===== config.mk =====
export PLATFORM = asap7
export DESIGN_NAME = muldiv_unit
export DESIGN_NICKNAME = d
export VERILOG_FILES = /design/src/rtl/muldiv_unit.sv
export SDC_FILE = /design/constraint.sdc
export NUM_CORES = 1
export LEC_CHECK = 0
export BUFFER_PORTS_ARGS = -buffer_cell BUFx4_ASAP7_75t_R
export CAP_MARGIN = 40
export CORE_MARGIN = 2
export CORE_UTILIZATION = 35
export CORNER = TC
export CTS_CLUSTER_DIAMETER = 15
export DETAILED_ROUTE_END_ITERATION = 10
export SETUP_SLACK_MARGIN = 50.0
export SLEW_MARGIN = 20
export SYNTH_ARGS = -nofsm -noshare
export SYNTH_HDL_FRONTEND = slang
export SYNTH_SLANG_ARGS = --single-unit

===== constraint.sdc =====
# times in ps, capacitances in fF
create_clock -name clk -period 1134 [get_ports clk]
set_input_delay 56.7 -clock clk [delete_from_list [all_inputs] [get_ports clk]]
set_output_delay 56.7 -clock clk [all_outputs]
set_load 10 [all_outputs]

===== src/rtl/muldiv_unit.sv =====
// Iterative multiply/divide unit with architectural HI/LO registers.
// Radix-2 shift-add multiply and restoring divide over WIDTH steps, then a sign-fix cycle.
module muldiv_unit #(
  parameter int unsigned WIDTH = 32
) (
  input  logic             clk,
  input  logic             rst,
  input  logic             SIG_MD_START,
  input  logic [1:0]       md_op,
  input  logic [WIDTH-1:0] src_a,
  input  logic [WIDTH-1:0] src_b,
  input  logic             SIG_HI_W,
  input  logic             SIG_LO_W,
  input  logic [WIDTH-1:0] data_write,
  output logic             busy,
  output logic             done,
  output logic [WIDTH-1:0] hi,
  output logic [WIDTH-1:0] lo
);

  localparam int unsigned CW = (WIDTH > 1) ? $clog2(WIDTH) : 1;
  localparam int unsigned AW = 2 * WIDTH;

  typedef enum logic [1:0] {
    S_IDLE = 2'd0,
    S_CALC = 2'd1,
    S_FIX  = 2'd2
  } state_t;

  state_t          r_state;
  state_t          w_state_nxt;
  logic [CW-1:0]   r_cnt;
  logic [AW-1:0]   r_acc;
  logic [WIDTH-1:0] r_b;
  logic            r_op_div;
  logic            r_neg_q;
  logic            r_neg_r;
  logic            r_busy;
  logic            r_done;
  logic [WIDTH-1:0] r_hi;
  logic [WIDTH-1:0] r_lo;

  logic            w_load;
  logic            w_step;
  logic            w_fix;
  logic            w_last;

  // Operand conditioning: signed ops work on magnitudes, signs re-applied in FIX
  logic             w_signed;
  logic             w_a_neg;
  logic             w_b_neg;
  logic [WIDTH-1:0] w_a_mag;
  logic [WIDTH-1:0] w_b_mag;

  assign w_signed = ~md_op[0];
  assign w_a_neg  = w_signed & src_a[WIDTH-1];
  assign w_b_neg  = w_signed & src_b[WIDTH-1];
  assign w_a_mag  = w_a_neg ? (-src_a) : src_a;
  assign w_b_mag  = w_b_neg ? (-src_b) : src_b;
  assign w_last   = (r_cnt == CW'(WIDTH - 1));

  // Accumulator holds {partial, multiplier} for mult and {remainder, quotient} for div
  logic [WIDTH:0]  w_mul_sum;
  logic [WIDTH:0]  w_div_shift;
  logic [WIDTH:0]  w_div_diff;
  logic            w_div_ok;
  logic [AW-1:0]   w_acc_step;

  assign w_mul_sum   = {1'b0, r_acc[AW-1:WIDTH]} + (r_acc[0] ? {1'b0, r_b} : {(WIDTH+1){1'b0}});
  assign w_div_shift = r_acc[AW-1:WIDTH-1];
  assign w_div_diff  = w_div_shift - {1'b0, r_b};
  assign w_div_ok    = ~w_div_diff[WIDTH];

  always_comb begin
    w_acc_step = {w_mul_sum, r_acc[WIDTH-1:1]};
    if (r_op_div) begin
      if (w_div_ok) begin
        w_acc_step = {w_div_diff[WIDTH-1:0], r_acc[WIDTH-2:0], 1'b1};
      end else begin
        w_acc_step = {w_div_shift[WIDTH-1:0], r_acc[WIDTH-2:0], 1'b0};
      end
    end
  end

  logic [AW-1:0]    w_prod;
  logic [WIDTH-1:0] w_quo;
  logic [WIDTH-1:0] w_rem;

  assign w_prod = r_neg_q ? (-r_acc) : r_acc;
  assign w_quo  = r_neg_q ? (-r_acc[WIDTH-1:0]) : r_acc[WIDTH-1:0];
  assign w_rem  = r_neg_r ? (-r_acc[AW-1:WIDTH]) : r_acc[AW-1:WIDTH];

  always_ff @(posedge clk or negedge rst) begin
    if (!rst) begin
      r_state <= S_IDLE;
    end else begin
      r_state <= w_state_nxt;
    end
  end

  always_comb begin
    w_state_nxt = r_state;
    w_load      = 1'b0;
    w_step      = 1'b0;
    w_fix       = 1'b0;
    case (r_state)
      S_IDLE: begin
        if (SIG_MD_START) begin
          w_load      = 1'b1;
          w_state_nxt = S_CALC;
        end
      end
      S_CALC: begin
        w_step = 1'b1;
        if (w_last) begin
          w_state_nxt = S_FIX;
        end
      end
      S_FIX: begin
        w_fix       = 1'b1;
        w_state_nxt = S_IDLE;
      end
      default: w_state_nxt = S_IDLE;
    endcase
  end

  // Datapath, status and HI/LO; MTHI/MTLO only land when idle and no start competes
  always_ff @(posedge clk or negedge rst) begin
    if (!rst) begin
      r_cnt    <= '0;
      r_acc    <= '0;
      r_b      <= '0;
      r_op_div <= 1'b0;
      r_neg_q  <= 1'b0;
      r_neg_r  <= 1'b0;
      r_busy   <= 1'b0;
      r_done   <= 1'b0;
      r_hi     <= '0;
      r_lo     <= '0;
    end else begin
      r_done <= w_fix;
      if (w_load) begin
        r_cnt    <= '0;
        r_op_div <= md_op[1];
        r_neg_q  <= w_a_neg ^ w_b_neg;
        r_neg_r  <= w_a_neg;
        r_busy   <= 1'b1;
        if (md_op[1]) begin
          r_acc <= {{WIDTH{1'b0}}, w_a_mag};
          r_b   <= w_b_mag;
        end else begin
          r_acc <= {{WIDTH{1'b0}}, w_b_mag};
          r_b   <= w_a_mag;
        end
      end
      if (w_step) begin
        r_acc <= w_acc_step;
        r_cnt <= r_cnt + CW'(1);
      end
      if (w_fix) begin
        r_busy <= 1'b0;
        if (r_op_div) begin
          r_hi <= w_rem;
          r_lo <= w_quo;
        end else begin
          r_hi <= w_prod[AW-1:WIDTH];
          r_lo <= w_prod[WIDTH-1:0];
        end
      end else if ((r_state == S_IDLE) && !SIG_MD_START) begin
        if (SIG_HI_W) begin
          r_hi <= data_write;
        end
        if (SIG_LO_W) begin
          r_lo <= data_write;
        end
      end
    end
  end

  assign busy = r_busy;
  assign done = r_done;
  assign hi   = r_hi;
  assign lo   = r_lo;

endmodule

===== asap7_excerpts/config.mk =====
# From asap7/config.mk (excerpt)
# A value set with ?= is a default, which the design's own settings replace.
export DONT_USE_CELLS          = *x1p*_ASAP7* *xp*_ASAP7*
export DONT_USE_CELLS          += SDF* ICG*
export MIN_ROUTING_LAYER       ?= M2
export MIN_CLK_ROUTING_LAYER   ?= M4
export MAX_ROUTING_LAYER       ?= M7

===== asap7_excerpts/tech.lef =====
# From asap7/lef/asap7_tech_1x_201209.lef (excerpt)
LAYER M1
  TYPE ROUTING ;
  DIRECTION VERTICAL ;
  PITCH 0.036 ;
  WIDTH 0.018 ;
END M1
LAYER M2
  TYPE ROUTING ;
  DIRECTION HORIZONTAL ;
  WIDTH 0.018 ;
  PITCH 0.045 0.036 ;
END M2
LAYER M3
  TYPE ROUTING ;
  DIRECTION VERTICAL ;
  PITCH 0.036 ;
  WIDTH 0.018 ;
END M3
LAYER M4
  TYPE ROUTING ;
  DIRECTION HORIZONTAL ;
  PITCH 0.048 ;
  WIDTH 0.024 ;
END M4
LAYER M5
  TYPE ROUTING ;
  DIRECTION VERTICAL ;
  PITCH 0.048 ;
  WIDTH 0.024 ;
END M5
LAYER M6
  TYPE ROUTING ;
  DIRECTION HORIZONTAL ;
  PITCH 0.064 ;
  WIDTH 0.032 ;
END M6
LAYER M7
  TYPE ROUTING ;
  DIRECTION VERTICAL ;
  PITCH 0.064 ;
  WIDTH 0.032 ;
  TYPE ROUTING ;
  DIRECTION VERTICAL ;
END M7
# From asap7/lef/asap7sc7p5t_28_R_1x_220121a.lef (excerpt)
SITE asap7sc7p5t
  CLASS CORE ;
  SIZE 0.054 BY 0.270 ;
END asap7sc7p5t

===== asap7_excerpts/setRC.tcl =====
# From asap7/setRC.tcl (excerpt)
# Resistance in kohm and capacitance in fF, per um of wire. Final timing uses extracted values instead.
set_layer_rc -layer M2 -resistance 4.62311E-02 -capacitance 1.84542E-01
set_layer_rc -layer M3 -resistance 3.63251E-02 -capacitance 1.53955E-01
set_layer_rc -layer M4 -resistance 2.03083E-02 -capacitance 1.89434E-01
set_layer_rc -layer M5 -resistance 1.93005E-02 -capacitance 1.71593E-01
set_layer_rc -layer M6 -resistance 1.18619E-02 -capacitance 1.76146E-01
set_layer_rc -layer M7 -resistance 1.25311E-02 -capacitance 1.47030E-01
set_wire_rc -signal -resistance 3.23151E-02 -capacitance 1.73323E-01
set_wire_rc -clock -resistance 5.13971E-02 -capacitance 1.44549E-01

===== asap7_excerpts/cells.lib =====
/* An excerpt, not the whole library; the values are those that the flow read. Cells: for some kinds
   of gate, the type with the most total area after synthesis of the first run. It also covers part
   of the worst setup path after synthesis of the first run. Delay tables are given for some arcs of
   that path, cut to the rows and columns near its slews and loads. Of an arc's conditions, only
   those that set its delay on the path are kept. Units and nominal conditions, the same in each
   file, are given once. Other cells, attributes and tables are omitted. */
/* asap7/lib/NLDM/asap7sc7p5t_AO_RVT_TT_nldm_211120.lib.gz */
library (asap7sc7p5t_AO_RVT_TT_nldm_211120) {
  delay_model : table_lookup;
  capacitive_load_unit (1,ff);
  leakage_power_unit : "1pW";
  time_unit : "1ps";
  voltage_unit : "1V";
  nom_temperature : 25;
  nom_voltage : 0.7;
  operating_conditions (PVT_0P7V_25C) {
    process : 1;
    temperature : 25;
    voltage : 0.7;
  }
  lu_table_template (delay_template_7x7_x1) {
    variable_1 : input_net_transition;
    variable_2 : total_output_net_capacitance;
  }
  cell (AO21x1_ASAP7_75t_R) {
    area : 0.08748;
    leakage_power () {
      value : 121.333;
    }
    pin (Y) {
      direction : output;
      function : "(A1 * A2) + (B)";
    }
    pin (A1) {
      direction : input;
      capacitance : 0.556025;
    }
    pin (A2) {
      direction : input;
      capacitance : 0.57002;
    }
    pin (B) {
      direction : input;
      capacitance : 0.570737;
    }
  }
  cell (AO221x1_ASAP7_75t_R) {
    area : 0.1458;
    pin (Y) {
      direction : output;
      function : "(A1 * A2) + (B1 * B2) + (C)";
      timing () {
        related_pin : "B2";
        timing_sense : positive_unate;
        timing_type : combinational;
        when : "(A1 * !A2 * B1 * !C)";
        cell_fall (delay_template_7x7_x1) {
          index_1 ("5, 10");
          index_2 ("0.72, 1.44");
          values ( \
            "27.4815, 31.0842", \
            "28.7274, 32.323" \
          );
        }
      }
    }
    pin (A1) {
      direction : input;
      capacitance : 0.47191;
    }
    pin (A2) {
      direction : input;
      capacitance : 0.437606;
    }
    pin (B1) {
      direction : input;
      capacitance : 0.517836;
    }
    pin (B2) {
      direction : input;
      capacitance : 0.484954;
    }
    pin (C) {
      direction : input;
      capacitance : 0.481658;
    }
  }
}
/* asap7/lib/NLDM/asap7sc7p5t_INVBUF_RVT_TT_nldm_220122.lib.gz */
library (asap7sc7p5t_INVBUF_RVT_TT_nldm_211120) {
  lu_table_template (delay_template_7x7_x1) {
    variable_1 : input_net_transition;
    variable_2 : total_output_net_capacitance;
  }
  cell (BUFx2_ASAP7_75t_R) {
    area : 0.0729;
    pin (Y) {
      direction : output;
      function : "A";
      timing () {
        related_pin : "A";
        timing_sense : positive_unate;
        timing_type : combinational;
        cell_rise (delay_template_7x7_x1) {
          index_1 ("20, 40, 80");
          index_2 ("5.76, 11.52");
          values ( \
            "31.5351, 43.0399", \
            "37.1229, 48.6769", \
            "44.615, 56.2311" \
          );
        }
      }
    }
    pin (A) {
      direction : input;
      capacitance : 0.534279;
    }
  }
}
/* asap7/lib/NLDM/asap7sc7p5t_OA_RVT_TT_nldm_211120.lib.gz */
library (asap7sc7p5t_OA_RVT_TT_nldm_211120) {
  lu_table_template (delay_template_7x7_x1) {
    variable_1 : input_net_transition;
    variable_2 : total_output_net_capacitance;
  }
  cell (OA211x2_ASAP7_75t_R) {
    area : 0.11664;
    leakage_power () {
      value : 158.446;
    }
    pin (Y) {
      direction : output;
      function : "(A1 * B * C) + (A2 * B * C)";
    }
    pin (A1) {
      direction : input;
      capacitance : 0.488092;
    }
    pin (A2) {
      direction : input;
      capacitance : 0.516908;
    }
    pin (B) {
      direction : input;
      capacitance : 0.393812;
    }
    pin (C) {
      direction : input;
      capacitance : 0.404454;
    }
  }
  cell (OA21x2_ASAP7_75t_R) {
    area : 0.10206;
    pin (Y) {
      direction : output;
      function : "(A1 * B) + (A2 * B)";
      timing () {
        related_pin : "A2";
        timing_sense : positive_unate;
        timing_type : combinational;
        cell_fall (delay_template_7x7_x1) {
          index_1 ("40, 80");
          index_2 ("1.44, 2.88");
          values ( \
            "34.282, 37.7652", \
            "42.9291, 46.6267" \
          );
        }
      }
    }
    pin (A1) {
      direction : input;
      capacitance : 0.554684;
    }
    pin (A2) {
      direction : input;
      capacitance : 0.584891;
    }
    pin (B) {
      direction : input;
      capacitance : 0.572654;
    }
  }
}
/* asap7/lib/NLDM/asap7sc7p5t_SEQ_RVT_TT_nldm_220123.lib */
library (asap7sc7p5t_SEQ_RVT_TT_nldm_220123) {
  cell (DFFASRHQNx1_ASAP7_75t_R) {
    area : 0.37908;
    leakage_power () {
      value : 288.555;
    }
    pin (QN) {
      direction : output;
      function : "IQN";
    }
    pin (CLK) {
      direction : input;
      capacitance : 0.462899;
    }
    pin (D) {
      direction : input;
      capacitance : 0.561679;
    }
    pin (RESETN) {
      direction : input;
      capacitance : 0.73979;
    }
    pin (SETN) {
      direction : input;
      capacitance : 1.07945;
    }
    ff (IQN,IQNN) {
      clear : "!SETN";
      clocked_on : "CLK";
      next_state : "!D";
      preset : "!RESETN";
    }
  }
}
/* asap7/lib/NLDM/asap7sc7p5t_SIMPLE_RVT_TT_nldm_211120.lib.gz */
library (asap7sc7p5t_SIMPLE_RVT_TT_nldm_211120) {
  lu_table_template (delay_template_7x7_x1) {
    variable_1 : input_net_transition;
    variable_2 : total_output_net_capacitance;
  }
  cell (AND2x2_ASAP7_75t_R) {
    area : 0.08748;
    pin (Y) {
      direction : output;
      function : "(A * B)";
      timing () {
        related_pin : "A";
        timing_sense : positive_unate;
        timing_type : combinational;
        cell_fall (delay_template_7x7_x1) {
          index_1 ("20, 40, 80");
          index_2 ("1.44, 2.88");
          values ( \
            "25.4196, 28.5315", \
            "32.0602, 35.2617", \
            "42.0096, 45.4473" \
          );
        }
      }
    }
    pin (A) {
      direction : input;
      capacitance : 0.483326;
    }
    pin (B) {
      direction : input;
      capacitance : 0.526322;
    }
  }
  cell (FAx1_ASAP7_75t_R) {
    area : 0.20412;
    pin (CON) {
      direction : output;
      function : "(!A * !B) + (!A * !CI) + (!B * !CI)";
      timing () {
        related_pin : "CI";
        timing_sense : negative_unate;
        timing_type : combinational;
        when : "(A * !B)";
        cell_fall (delay_template_7x7_x1) {
          index_1 ("10, 20");
          index_2 ("1.44, 2.88, 5.76, 11.52");
          values ( \
            "20.0678, 28.4641, 45.1133, 78.242", \
            "23.1991, 31.6901, 48.2413, 81.5051" \
          );
        }
      }
    }
    pin (SN) {
      direction : output;
      function : "(A * B * !CI) + (A * !B * CI) + (!A * B * CI) + (!A * !B * !CI)";
    }
    pin (A) {
      direction : input;
      capacitance : 1.82696;
    }
    pin (B) {
      direction : input;
      capacitance : 1.99671;
    }
    pin (CI) {
      direction : input;
      capacitance : 1.49446;
    }
  }
  cell (NAND2x1_ASAP7_75t_R) {
    area : 0.08748;
    leakage_power () {
      value : 91.2355;
    }
    pin (Y) {
      direction : output;
      function : "(!A) + (!B)";
    }
    pin (A) {
      direction : input;
      capacitance : 0.990183;
    }
    pin (B) {
      direction : input;
      capacitance : 0.990331;
    }
  }
  cell (OR2x2_ASAP7_75t_R) {
    area : 0.08748;
    pin (Y) {
      direction : output;
      function : "(A) + (B)";
      timing () {
        related_pin : "A";
        timing_sense : positive_unate;
        timing_type : combinational;
        cell_rise (delay_template_7x7_x1) {
          index_1 ("20, 40");
          index_2 ("1.44, 2.88");
          values ( \
            "23.8738, 27.2537", \
            "29.8404, 33.2585" \
          );
        }
      }
    }
    pin (A) {
      direction : input;
      capacitance : 0.506717;
    }
    pin (B) {
      direction : input;
      capacitance : 0.520764;
    }
  }
  cell (XNOR2x2_ASAP7_75t_R) {
    area : 0.16038;
    leakage_power () {
      value : 236.537;
    }
    pin (Y) {
      direction : output;
      function : "(A * B) + (!A * !B)";
      timing () {
        related_pin : "B";
        timing_sense : positive_unate;
        timing_type : combinational;
        when : "A";
        cell_fall (delay_template_7x7_x1) {
          index_1 ("5, 10, 20, 40");
          index_2 ("1.44, 2.88");
          values ( \
            "26.1563, 29.7694", \
            "27.3931, 31.0147", \
            "29.8218, 33.4497", \
            "34.4441, 38.0622" \
          );
        }
      }
    }
    pin (A) {
      direction : input;
      capacitance : 0.972655;
    }
    pin (B) {
      direction : input;
      capacitance : 0.940348;
    }
  }
}

Word level (Yosys, flattened, before mapping)

Cells that the tools add are included.

Add/subtract/negate cells: 8
Equal/unequal tests: 5
Multiplexer cells: 31
Bitwise operators: 4
Reduce and logical (&&, ||, !) cells: 11

Operators by type and width:

| cell                                                                  | number |
|---|---|
| 32-bit 2-to-1 mux                                                     | 15 |
| 64-bit 2-to-1 mux                                                     | 5 |
| 32-bit negator                                                        | 4 |
| 64-bit negator                                                        | 1 |
| 32-bit by 32-bit adder with 33-bit output                             | 1 |
| 33-bit by 32-bit subtractor with 33-bit output                        | 1 |
| 5-bit 2-to-1 mux                                                      | 2 |
| 2-bit nonzero test                                                    | 5 |
| 1-bit 2-to-1 mux                                                      | 6 |
| 2-bit AND reduction                                                   | 3 |
| 5-bit by 1-bit adder with 5-bit output, second input constant         | 1 |
| 5-bit equality test, second input constant                            | 1 |
| 2-bit 2-to-1 mux                                                      | 2 |
| 2-bit inequality test, second input constant                          | 2 |
| 2-bit case mux with 2 select lines                                    | 1 |
| 1-bit AND                                                             | 2 |
| 2-bit by 1-bit equality test with 1-bit output, second input constant | 1 |
| 2-bit equality test, second input constant                            | 1 |
| 2-bit logical NOT                                                     | 1 |
| 1-bit logical AND                                                     | 1 |
| 1-bit logical NOT                                                     | 1 |
| 1-bit NOT                                                             | 1 |
| 1-bit XOR                                                             | 1 |

Flip-flop bits (word level): 172
Input port bits: 103
Word-level logic and storage cells: 70

Depth between registers and ports, before layout

Gate-level depths: netlist of the first run.

Depth in word-level cells: 6
Depth in mapped cells: 18

Worst setup path before layout of the first run

Ideal clock, no wire load.

Path kind: register -> register
Start: register r_acc[0]
End: register r_acc[59]
Data arrival time: 616.9 ps
Path slack: 488.5 ps
Cell stages (with the launch flop): 19
Buffers on the path: 7
Period minus slack after synthesis: 645.5 ps
Cell sequence: DFFASRHQNx1 BUFx3 BUFx2 BUFx3 BUFx3 BUFx3 BUFx2 BUFx2 OR2x2 FAx1 OA21x2 OAI21x1 AOI21x1 OA211x2 OR5x1 AND2x2 AO221x1 XNOR2x2 AOI221x1

Longest elaborated chain between the ends: 4

RTL lines:

| item                                      | line | RTL |
|---|---|---|
| start: declaration                        | 33   | `logic [AW-1:0] r_acc;` |
| start signal: assignment                  | 149  | `r_acc <= {{WIDTH{1'b0}}, w_a_mag};` |
| start signal: assignment                  | 152  | `r_acc <= {{WIDTH{1'b0}}, w_b_mag};` |
| start signal: assignment                  | 157  | `r_acc <= w_acc_step;` |
| 32-bit 2-to-1 mux                         | 69   | `assign w_mul_sum = {1'b0, r_acc[AW-1:WIDTH]} + (r_acc[0] ? {1'b0, r_b} : {(WIDTH+1){1'b0}});` |
| 32-bit by 32-bit adder with 33-bit output | 69   |  |
| 64-bit 2-to-1 mux                         | 76   | `if (r_op_div) begin` |
| 64-bit 2-to-1 mux                         | 156  | `if (w_step) begin` |

Every way passes these cells.
A chain may end at the register's enable or synchronous reset.

Worst setup path in the final report of the first run

Start: register r_b[0]
End: register r_acc[41]

Longest elaborated chain between the ends: 4
Elaborated cells on any way between the ends: 6
Classes of those cells: 2 x add/sub; 4 x mux

RTL lines:

| item                                                                                       | line   | RTL |
|---|---|---|
| start: declaration                                                                         | 34     | `logic [WIDTH-1:0] r_b;` |
| start signal: assignment                                                                   | 150    | `r_b <= w_b_mag;` |
| start signal: assignment                                                                   | 153    | `r_b <= w_a_mag;` |
| 33-bit by 32-bit subtractor with 33-bit output / 32-bit 2-to-1 mux (equally long branches) | 71, 69 |  |
| 64-bit 2-to-1 mux / 32-bit by 32-bit adder with 33-bit output (equally long branches)      | 77, 69 |  |
| 64-bit 2-to-1 mux (*)                                                                      | 76     |  |
| 64-bit 2-to-1 mux (*)                                                                      | 156    |  |

Mark *: on every way between the ends. The rest lies on a longest branch, timed or not.

The excerpt's cells in the synthesized netlist of the first run

Cells by type:

| library cell                  | number | area of all instances (um2) |
|---|---|---|
| DFFASRHQNx1                   | 172    | 65.202 |
| XNOR2x2                       | 218    | 34.963 |
| AO21x1                        | 204    | 17.846 |
| OA211x2                       | 132    | 15.396 |
| NAND2x1                       | 162    | 14.172 |
| AND2x2                        | 148    | 12.947 |
| BUFx2                         | 177    | 12.903 |
| OA21x2                        | 102    | 10.410 |
| OR2x2                         | 56     | 4.899 |
| AO221x1                       | 26     | 3.791 |
| FAx1                          | 2      | 0.408 |
| types not in the excerpt (31) | 869    | 91.038 |
| total                         | 2268   | 283.975 |

Worst setup path after synthesis of the first run, arc by arc

Ideal clock, no wire load.

Path kind: register -> register
Clock arrival at the launching flip-flop: 0.0 ps

Arcs:

| library cell | arc       | transitions  | input transition (ps) | fanout | output load (fF) | cell delay (ps) | output arrival (ps) |
|---|---|---|---|---|---|---|---|
| DFFASRHQNx1  | CLK to QN | rise to rise | 0.0                   | 1      | 0.63             | 48.9            | 48.9 |
| BUFx3        | A to Y    | rise to rise | 18.2                  | 8      | 6.67             | 27.6            | 76.5 |
| BUFx2        | A to Y    | rise to rise | 23.7                  | 10     | 7.94             | 36.9            | 113.4 |
| BUFx3        | A to Y    | rise to rise | 38.4                  | 10     | 8.93             | 36.2            | 149.7 |
| BUFx3        | A to Y    | rise to rise | 30.6                  | 10     | 8.10             | 33.0            | 182.7 |
| BUFx3        | A to Y    | rise to rise | 28.0                  | 10     | 9.87             | 34.7            | 217.4 |
| BUFx2        | A to Y    | rise to rise | 33.0                  | 10     | 7.94             | 39.5            | 256.9 |
| BUFx2        | A to Y    | rise to rise | 38.6                  | 10     | 6.30             | 37.8            | 294.7 |
| OR2x2        | A to Y    | rise to rise | 31.7                  | 1      | 1.49             | 27.5            | 322.2 |
| FAx1         | CI to CON | rise to fall | 12.5                  | 5      | 3.09             | 30.5            | 352.7 |
| OA21x2       | A2 to Y   | fall to fall | 52.5                  | 1      | 1.10             | 36.1            | 388.8 |
| OAI21x1      | A1 to Y   | fall to rise | 11.5                  | 3      | 2.68             | 20.1            | 408.9 |
| AOI21x1      | A1 to Y   | rise to fall | 30.7                  | 4      | 2.10             | 19.6            | 428.5 |
| OA211x2      | A1 to Y   | fall to fall | 23.1                  | 2      | 1.75             | 36.9            | 465.4 |
| OR5x1        | D to Y    | fall to fall | 16.6                  | 3      | 2.22             | 55.7            | 521.1 |
| AND2x2       | A to Y    | fall to fall | 27.0                  | 1      | 0.48             | 25.7            | 546.7 |
| AO221x1      | B2 to Y   | fall to fall | 7.3                   | 1      | 0.84             | 28.6            | 575.4 |
| XNOR2x2      | B to Y    | fall to fall | 13.0                  | 1      | 0.84             | 26.6            | 602.0 |
| AOI221x1     | A2 to Y   | fall to rise | 10.0                  | 1      | 0.56             | 14.9            | 616.9 |

Data arrival time: 616.9 ps
Data required time: 1105.4 ps
Path slack: 488.5 ps

==> results by group, run 1 <==
Critical path
  – Data arrival, critical path: 703 ps
  – Top Family by Delay on Critical Path: compound AO/OA/AOI/OAI gates
  – Startpoint types: register
  – R2R Path Start: r_b[0]$_DFFE_PN0P_
  – Flop-to-flop setup slack: 505 ps
  – Crit Path Category: register to register
  – Critical Path RT: 1209 ps
  – Cell Chain, Critical Path: INVx1 > AND2x2 > FAx1 > NAND2x1 > AOI221x1 > OA222x2 > OA211x2 > OA21x2 > AO221x1 > NOR2x2 > OA31x2 > XNOR2x2 > AO222x2
  – CP Buf/Inv Count: 1
  – Reg2reg path depth: 13
  – Worst path slowest cell: NOR2x2
  – CP Max Fanout: 27
  – Worst r2r dst: r_acc[41]$_DFFE_PN0P_
  – Setup crit end kind: register
  – Crit path largest cell delay: 81 ps

Synth
  – Largest family of logic cells by synthesized area: compound AO/OA/AOI/OAI gates
  – Simple-gate share of the synthesized area: 21.74%
  – Syn Std Cell Area: 284.0 µm²
  – Flops & latches, synth: 172
  – Area leader, netlist: DFFASRHQNx1
  – Register area share after synthesis: 22.96%
  – Post-synthesis adder-cell area fraction: 1.715%
  – Mapped Avg Cell Area: 0.1252 µm²
  – Yosys warnings: 1
  – Synth area leaders: DFFASRHQNx1, XNOR2x2, AO21x1, OA211x2, NAND2x1
  – Complex-gate fraction of the synthesized area: 30.89%
  – Post-synthesis xor/xnor area fraction: 15.14%
  – Post-synth top area share: 22.96%
  – Cell count after synthesis: 2268
  – Synth cell types: 42

Final layout
  – Most frequent cells in the layout: XNOR2x2, AO21x1, DFFASRHQNx1, TIEHIx1, BUFx4
  – Antenna cells: 0
  – Fill cells: 3876
  – Post-layout nets: 2565
  – Multi-input logic area: 197.3 µm²
  – Sequential Area: 65.20 µm²
  – Layout area overhead: 11.18%
  – Commonest non-fill, non-tap cell in the layout: XNOR2x2
  – Share of layout cells above drive strength 1: 41.77%
  – Post-route cell area: 315.7 µm²
  – Layout Cells excl Fill: 2734

Timing
  – Rel. slew slack: 30.76%
  – Tcrit/Tclk final: 55.46%
  – Setup TNS: 0 ps
  – Fmax: 1590 MHz
  – Tmin final: 628.9 ps
  – Final hold vios: 0
  – Unrepaired setup endpoints after global routing: no
  – Final Max Tran Viols: 0
  – Final setup viols: 0
  – Setup Skew: 9.240 ps
  – Slew @ Worst Pin: 221.6 ps

Floorplan
  – Die height: 32.48 µm
  – Core Footprint: 797.6 µm²
  – # rows: 104
  – Die area: 1055 µm²
  – Die W: 32.48 µm
  – Initial Util: 35.60%
  – Ports: 169

Route
  – Via density: 8.706
  – Routed WL: 8.787 mm
  – DRT antenna net count: 0
  – Total number of vias: 23.80k
  – M4 wire len: 979 µm
  – Initial drt markers: 682
  – Initial DRT Pass Iterations: 4
  – DRC Markers: 0
  – WL M2: 3.387 mm
  – Routed wire per std cell: 3.214 µm
  – WL M3: 4.189 mm

Global routing
  – M4 usage: 2.764%
  – Total GRT Usage: 9.706%
  – M2 usage: 23.18%
  – GRT Max-Usage Layer: M2
  – First-pass GRT wire length: 12.58 mm
  – Total global routing overflow: 0
  – Routing usage on M3: 19.21%
  – Largest net degree at the start of global routing: 83
  – Vias in the first global route: 20.27k

Power and ir drop
  – P per Cell Area: 8237 nW/µm²
  – Power Total: 2.601 mW
  – Max VDD drop: 2.723 mV
  – Cell-internal power: 1.401 mW
  – Logic pwr share: 71.9%
  – Leak: 235.5 nW
  – Sw Share: 46.12%
  – Clock Power Share: 8.0%
  – Seq pwr share: 20.1%
  – Switch Pwr: 1.199 mW

Clock tree
  – Clk buf depth: 2
  – H-tree levels: 4
  – Post_cts resized: 0
  – Clock transition at path regs: 15 ps
  – Clock Root Buffer: BUFx8
  – Num CTS Buffers: 17
  – TritonCTS clock tree: built
  – Clock Latency Late Sink: 86 ps
  – CTS sink count: 172

Place
  – DP Cell Count: 2696
  – HPWL Detailed: 6.695 mm
  – Port Buffers: 168
  – Area after DPL: 305.5 µm²
  – Gpl congestion: 0.6033

Status
  – Run status: finished clean

Run
  – Max Cap Viol: 0

Min path
  – Worst min-delay path class: input pin to asynchronous set/reset pin
==> worst max path at each step <==
stage | startpoint | endpoint | slack, ps | depth (start not counted)
6_report | r_b[0]$_DFFE_PN0P_ | r_acc[41]$_DFFE_PN0P_ | 505 | 13
5_1_grt | r_b[0]$_DFFE_PN0P_ | r_acc[41]$_DFFE_PN0P_ | 489 | 13
4_1_cts | r_b[0]$_DFFE_PN0P_ | r_acc[36]$_DFFE_PN0P_ | 519 | 13
3_5_place_dp | r_b[0]$_DFFE_PN0P_ | r_acc[41]$_DFFE_PN0P_ | 525 | 13
3_3_place_gp | r_b[0]$_DFFE_PN0P_ | r_acc[39]$_DFFE_PN0P_ | 528 | 13
2_1_floorplan | r_acc[0]$_DFFE_PN0P_ | r_acc[59]$_DFFE_PN0P_ | 488 | 18
==> worst register-to-register path, stage delays in order (launching register included) <==
cell and delay [ps]:
DFFASRHQNx1 76, INVx1 25, AND2x2 27, FAx1 33
NAND2x1 25, AOI221x1 28, OA222x2 46, OA211x2 39
OA21x2 30, AO221x1 56, NOR2x2 84, OA31x2 75
XNOR2x2 35, AO222x2 42
==> synth_stat cells <==
cell	number
AND2x2	148
AND2x4	1
AND3x1	79
AND4x1	39
AND5x1	12
AO211x2	2
AO21x1	204
AO221x1	26
AO222x2	16
AO22x1	13
AO31x2	6
AO32x1	54
AOI211x1	7
AOI21x1	102
AOI221x1	6
AOI22x1	5
BUFx2	177
BUFx3	13
BUFx4f	1
DFFASRHQNx1	172
FAx1	2
INVx1	166
MAJx2	34
NAND2x1	162
NAND3x1	4
NOR2x1	86
NOR2x2	1
NOR3x1	3
OA211x2	132
OA21x2	102
OA222x2	3
OA22x2	10
OA31x2	25
OAI21x1	31
OAI22x1	10
OR2x2	56
OR3x1	54
OR4x1	21
OR5x1	14
TIEHIx1	1
XNOR2x2	218
XOR2x2	50
==> flip-flops by register name, summed over array words and instances, names as in the netlist <==
signal	flops
r_acc	64
hi	32
lo	32
r_b	32
r_cnt	5
r_state	2
busy	1
done	1
r_neg_q	1
r_neg_r	1
r_op_div	1
==> power groups by stage <==
stage          Combinational (mW)  Sequential (mW)  Clock [mW]
6_report                     1.87            0.523       0.207
5_1_grt                      1.93            0.530       0.215
4_1_cts                      1.86            0.518       0.208
3_5_place_dp                 1.85            0.522           0
3_3_place_gp                 1.84            0.519           0
2_1_floorplan                1.73            0.379           0
==> metal layers <==
metal	share of wire [%]	up-vias
M3	48	1828
M5	2.6	0
M1	-	8230
M7	0	-
M4	11	164
M6	0	0
M2	39	13580
==> metrics by stage <==
| stage | worst slack (ps) | hold WS (ps) | utilization, % |
|---|---|---|---|
| floorplan | 488.5 | 35.54 | - |
| global placement | 528.2 | 69.04 | 38.04 |
| detailed placement | 525.0 | 66.02 | 38.30 |
| CTS | 518.9 | 3.471 | 39.44 |
| global route | 489.0 | 3.980 | 39.59 |
| finish | 505.1 | 6.904 | 39.59 |
==> cell type report <==
cell class | count | share of cell area (%)
inverters | 166 | 2.318
tie cells | 172 | 2.383
flip-flops and latches | 172 | 20.65
clock inverters | 14 | 1.090
well taps | 261 | 2.411
repair buffers | 193 | 6.913
clock buffers | 18 | 1.736
multi-input cells | 1738 | 62.50
==> logic make-up (layout without fill, tap and decap cells) <==
logic type | count (synthesis) | count (layout)
AOI/OAI and AO/OA | 754 | 754
xor gates and xnor gates | 268 | 268
adders and majority gates | 36 | 36
buffers and inverters | 357 | 391
DFF | 172 | 172
other | 1 | 172
and+or+nand+nor | 680 | 680
==> timing repair <==
action,4_1_cts,5_1_grt
setup buffers,0,0
hold buffers,2,0
endpoints found under the hold margin,21,0
No activity file was read; power rests on OpenSTA's default activity.
==> run 2: changes to the inputs <==
- clock period: 1134 -> 510 ps (I/O delays scaled with it)
==> run 2 against run 1 <==
Compared with the run above:
- flip-flop and latch count did not move
- critical path type unchanged
- register-to-register slack lost 490 ps
- non-clock buffer count increased by 198
- worst hold slack worse by 1.3 ps
==> results by group, run 2 (synthesized netlist as in run 1, its figures left out) <==
Floorplan
  – Ports: 169 (unchanged)
  – Initial Util: 35.60% (unchanged)
  – # rows: 104 (unchanged)
  – Die area: 1055 µm² (unchanged)
  – Die height: 32.48 µm (unchanged)
  – Core Footprint: 797.6 µm² (unchanged)
  – Die W: 32.48 µm (unchanged)

Route
  – Initial drt markers: 658 (-3.5%)
  – Total number of vias: 24.46k (+2.8%)
  – Routed WL: 9.058 mm (+3.1%)
  – Via density: 8.338 (-4.2%)
  – DRT antenna net count: 0 (unchanged)
  – Initial DRT Pass Iterations: 4 (unchanged)
  – DRC Markers: 0 (unchanged)
  – Routed wire per std cell: 3.087 µm (-3.9%)

Critical path
  – Worst path slowest cell: DFFASRHQNx1
  – Startpoint types: register
  – R2R Path Start: r_b[0]$_DFFE_PN0P_
  – CP Buf/Inv Count: 2 (+1)
  – Setup crit end kind: register
  – Crit Path Category: register to register
  – Data arrival, critical path: 569 ps (-135 ps)
  – Reg2reg path depth: 14 (+1)
  – Top Family by Delay on Critical Path: compound AO/OA/AOI/OAI gates
  – Critical Path RT: 585 ps (-623 ps)
  – Crit path launch: r_b[0]$_DFFE_PN0P_
  – CP Max Fanout: 17 (-37%)
  – Worst r2r dst: r_acc[45]$_DFFE_PN0P_
  – Flop-to-flop setup slack: 16 ps (-489 ps)
  – Crit path largest cell delay: 60 ps (-20 ps)
  – Cell Chain, Critical Path: INVx1 > AND2x2 > FAx1 > NAND2x1 > AOI221x1 > OA222x2 > OA211x2 > OA21x2 > AO221x2 > NOR2x2 > BUFx12f > OA31x2 > XNOR2x2 > AO222x2

Clock tree
  – CTS sink count: 172 (unchanged)
  – Clock Root Buffer: BUFx8
  – TritonCTS clock tree: built
  – Clk buf depth: 2 (unchanged)
  – Clock Latency Late Sink: 85 ps (about the same)
  – Clock transition at path regs: 15 ps (about the same)
  – H-tree levels: 4 (unchanged)
  – Num CTS Buffers: 17 (unchanged)

Timing
  – Tmin final: 493.6 ps (-135.3 ps)
  – Unrepaired setup endpoints after global routing: yes
  – Rel. slew slack: 45.24% (+14 points)
  – Worst Setup Slack, final: 16.43 ps (-488.7 ps)
  – Fmax: 2026 MHz (+27%)
  – Final Max Tran Viols: 0 (unchanged)
  – Setup TNS: 0 ps (unchanged)
  – Final setup viols: 0 (unchanged)
  – Final hold vios: 0 (unchanged)
  – Setup Skew: 8.006 ps (-1.234 ps)
  – Slew @ Worst Pin: 175.2 ps (-46.31 ps)
  – Tcrit/Tclk final: 96.78% (+41 points)

Final layout
  – Multi-input logic area: 198.8 µm² (+0.76%)
  – Post-layout nets: 2765 (+7.8%)
  – Most flops, register: r_acc
  – Most frequent cells in the layout: XNOR2x2, AO21x1, DFFASRHQNx1, TIEHIx1, BUFx4
  – Commonest non-fill, non-tap cell in the layout: XNOR2x2
  – Layout area overhead: 17.36%
  – Largest register FFs: 64 (unchanged)
  – Layout Cells excl Fill: 2934 (+7.3%)
  – Sequential Area: 65.20 µm² (unchanged)
  – Antenna cells: 0 (unchanged)
  – Share of layout cells above drive strength 1: 46.69% (+4.9 points)
  – Fill cells: 3920 (+1.1%)

Power and ir drop
  – P per Cell Area: 18310 nW/µm² (+120%)
  – Max VDD drop: 5.909 mV (+120%)
  – Leak: 258.3 nW (+9.7%)

Place
  – Port Buffers: 168 (unchanged)
  – HPWL Detailed: 7.050 mm (+5.3%)
  – Gpl congestion: 0.6120 (+1.4%)
  – Setup WS pre-CTS: 6.766 ps (-518.2 ps)
  – DP Cell Count: 2814 (+4.4%)

Global routing
  – First-pass GRT wire length: 12.92 mm (+2.7%)
  – Largest net degree at the start of global routing: 117 (+41%)
  – Vias in the first global route: 21.02k (+3.7%)
  – Total global routing overflow: 0 (unchanged)
  – Total GRT Usage: 9.990% (+0.28 points)

Min path
  – Worst min-delay path class: input pin to register
  – Hold path depth: 4
  – Hold EP: r_b[12]$_DFFE_PN0P_
  – Hold path startpoint: src_a[12]

Status
  – Run status: finished clean

Run
  – Max Cap Viol: 0 (unchanged)
-- run 2: cell types whose count changed in the layout (fill, tap and decap cells not counted), moves of 3 or more --
cell          before  now
AND3x4             0    3
INVx6              0    3
NOR2x2             1    7
BUFx2              2   55
NOR2x1            86   80
INVx8              0    5
BUFx6f             2   21
BUFx16f           21   17
CKINVDCx6p67       3    0
BUFx3             11  137
-- run 2: what timing repair did --
| item | CTS | global route |
|---|---|---|
| pin swaps | 12 | 24 |
| cloned | 2 | 1 |
| hold buffers | 53 | 2 |
| endpoints found under the hold margin | 221 | 7 |
| setup endpoints to repair | 47 | 50 |
| resized for setup | 13 | 12 |
| setup buffers | 15 | 14 |
-- run 2: worst max path at each step --
stage,cells past startpoint,endpoint
final,14,r_acc[45]$_DFFE_PN0P_
after global routing,14,r_acc[44]$_DFFE_PN0P_
after CTS,13,r_acc[32]$_DFFE_PN0P_
after detailed placement,13,r_acc[42]$_DFFE_PN0P_
after global placement,13,r_acc[42]$_DFFE_PN0P_
after floorplan,18,r_acc[59]$_DFFE_PN0P_
-- run 2: cell type report --
class / instances / share of cell area, %
Clock buffer: 19 / 1.697
Clock inverter: 13 / 0.7393
Inverter: 166 / 2.200
Multi-Input combinational cell: 1740 / 59.66
Sequential cell: 172 / 19.56
Tap cell: 261 / 2.284
Tie cell: 172 / 2.257
Timing Repair Buffer: 391 / 11.60
-- run 2: per-stage QoR --
step / hold slack [ps] / power, mW / util (%) / instance area (µm²)
2_1_floorplan: 4.337 / 4.743 / - / 293.3
3_3_place_gp: 62.12 / 5.440 / 39.57 / 315.6
3_5_place_dp: 57.82 / 5.466 / 39.62 / 316.0
4_1_cts: 0.3838 / 6.017 / 41.41 / 330.3
5_1_grt: 0.07236 / 6.273 / 41.79 / 333.3
6_report: 5.573 / 6.103 / 41.79 / 333.3
-- run 2: layer usage --
metal / track usage [%] / routed length (µm) / vias to the layer above
M1: - / - / 8634
M2: 23.95 / 3382 / 13800
M3: 19.83 / 4339 / 1853
M4: 2.465 / 1079 / 170
M5: 2.360 / 254 / 2
M6: 0 / 1 / 0
M7: 0 / 0 / -
-- run 2: tightest hold or removal path: cells and delay by family --
kind,cells,cell delay [ps]
xor+xnor,1,23
compound gates,2,35
buf+inv,1,20
-- run 2: power breakdown --
group          switching (mW)  internal, mW
Combinational            2.29          2.41
Sequential              0.229         0.704
Clock                   0.212         0.255
Total                    2.73          3.37
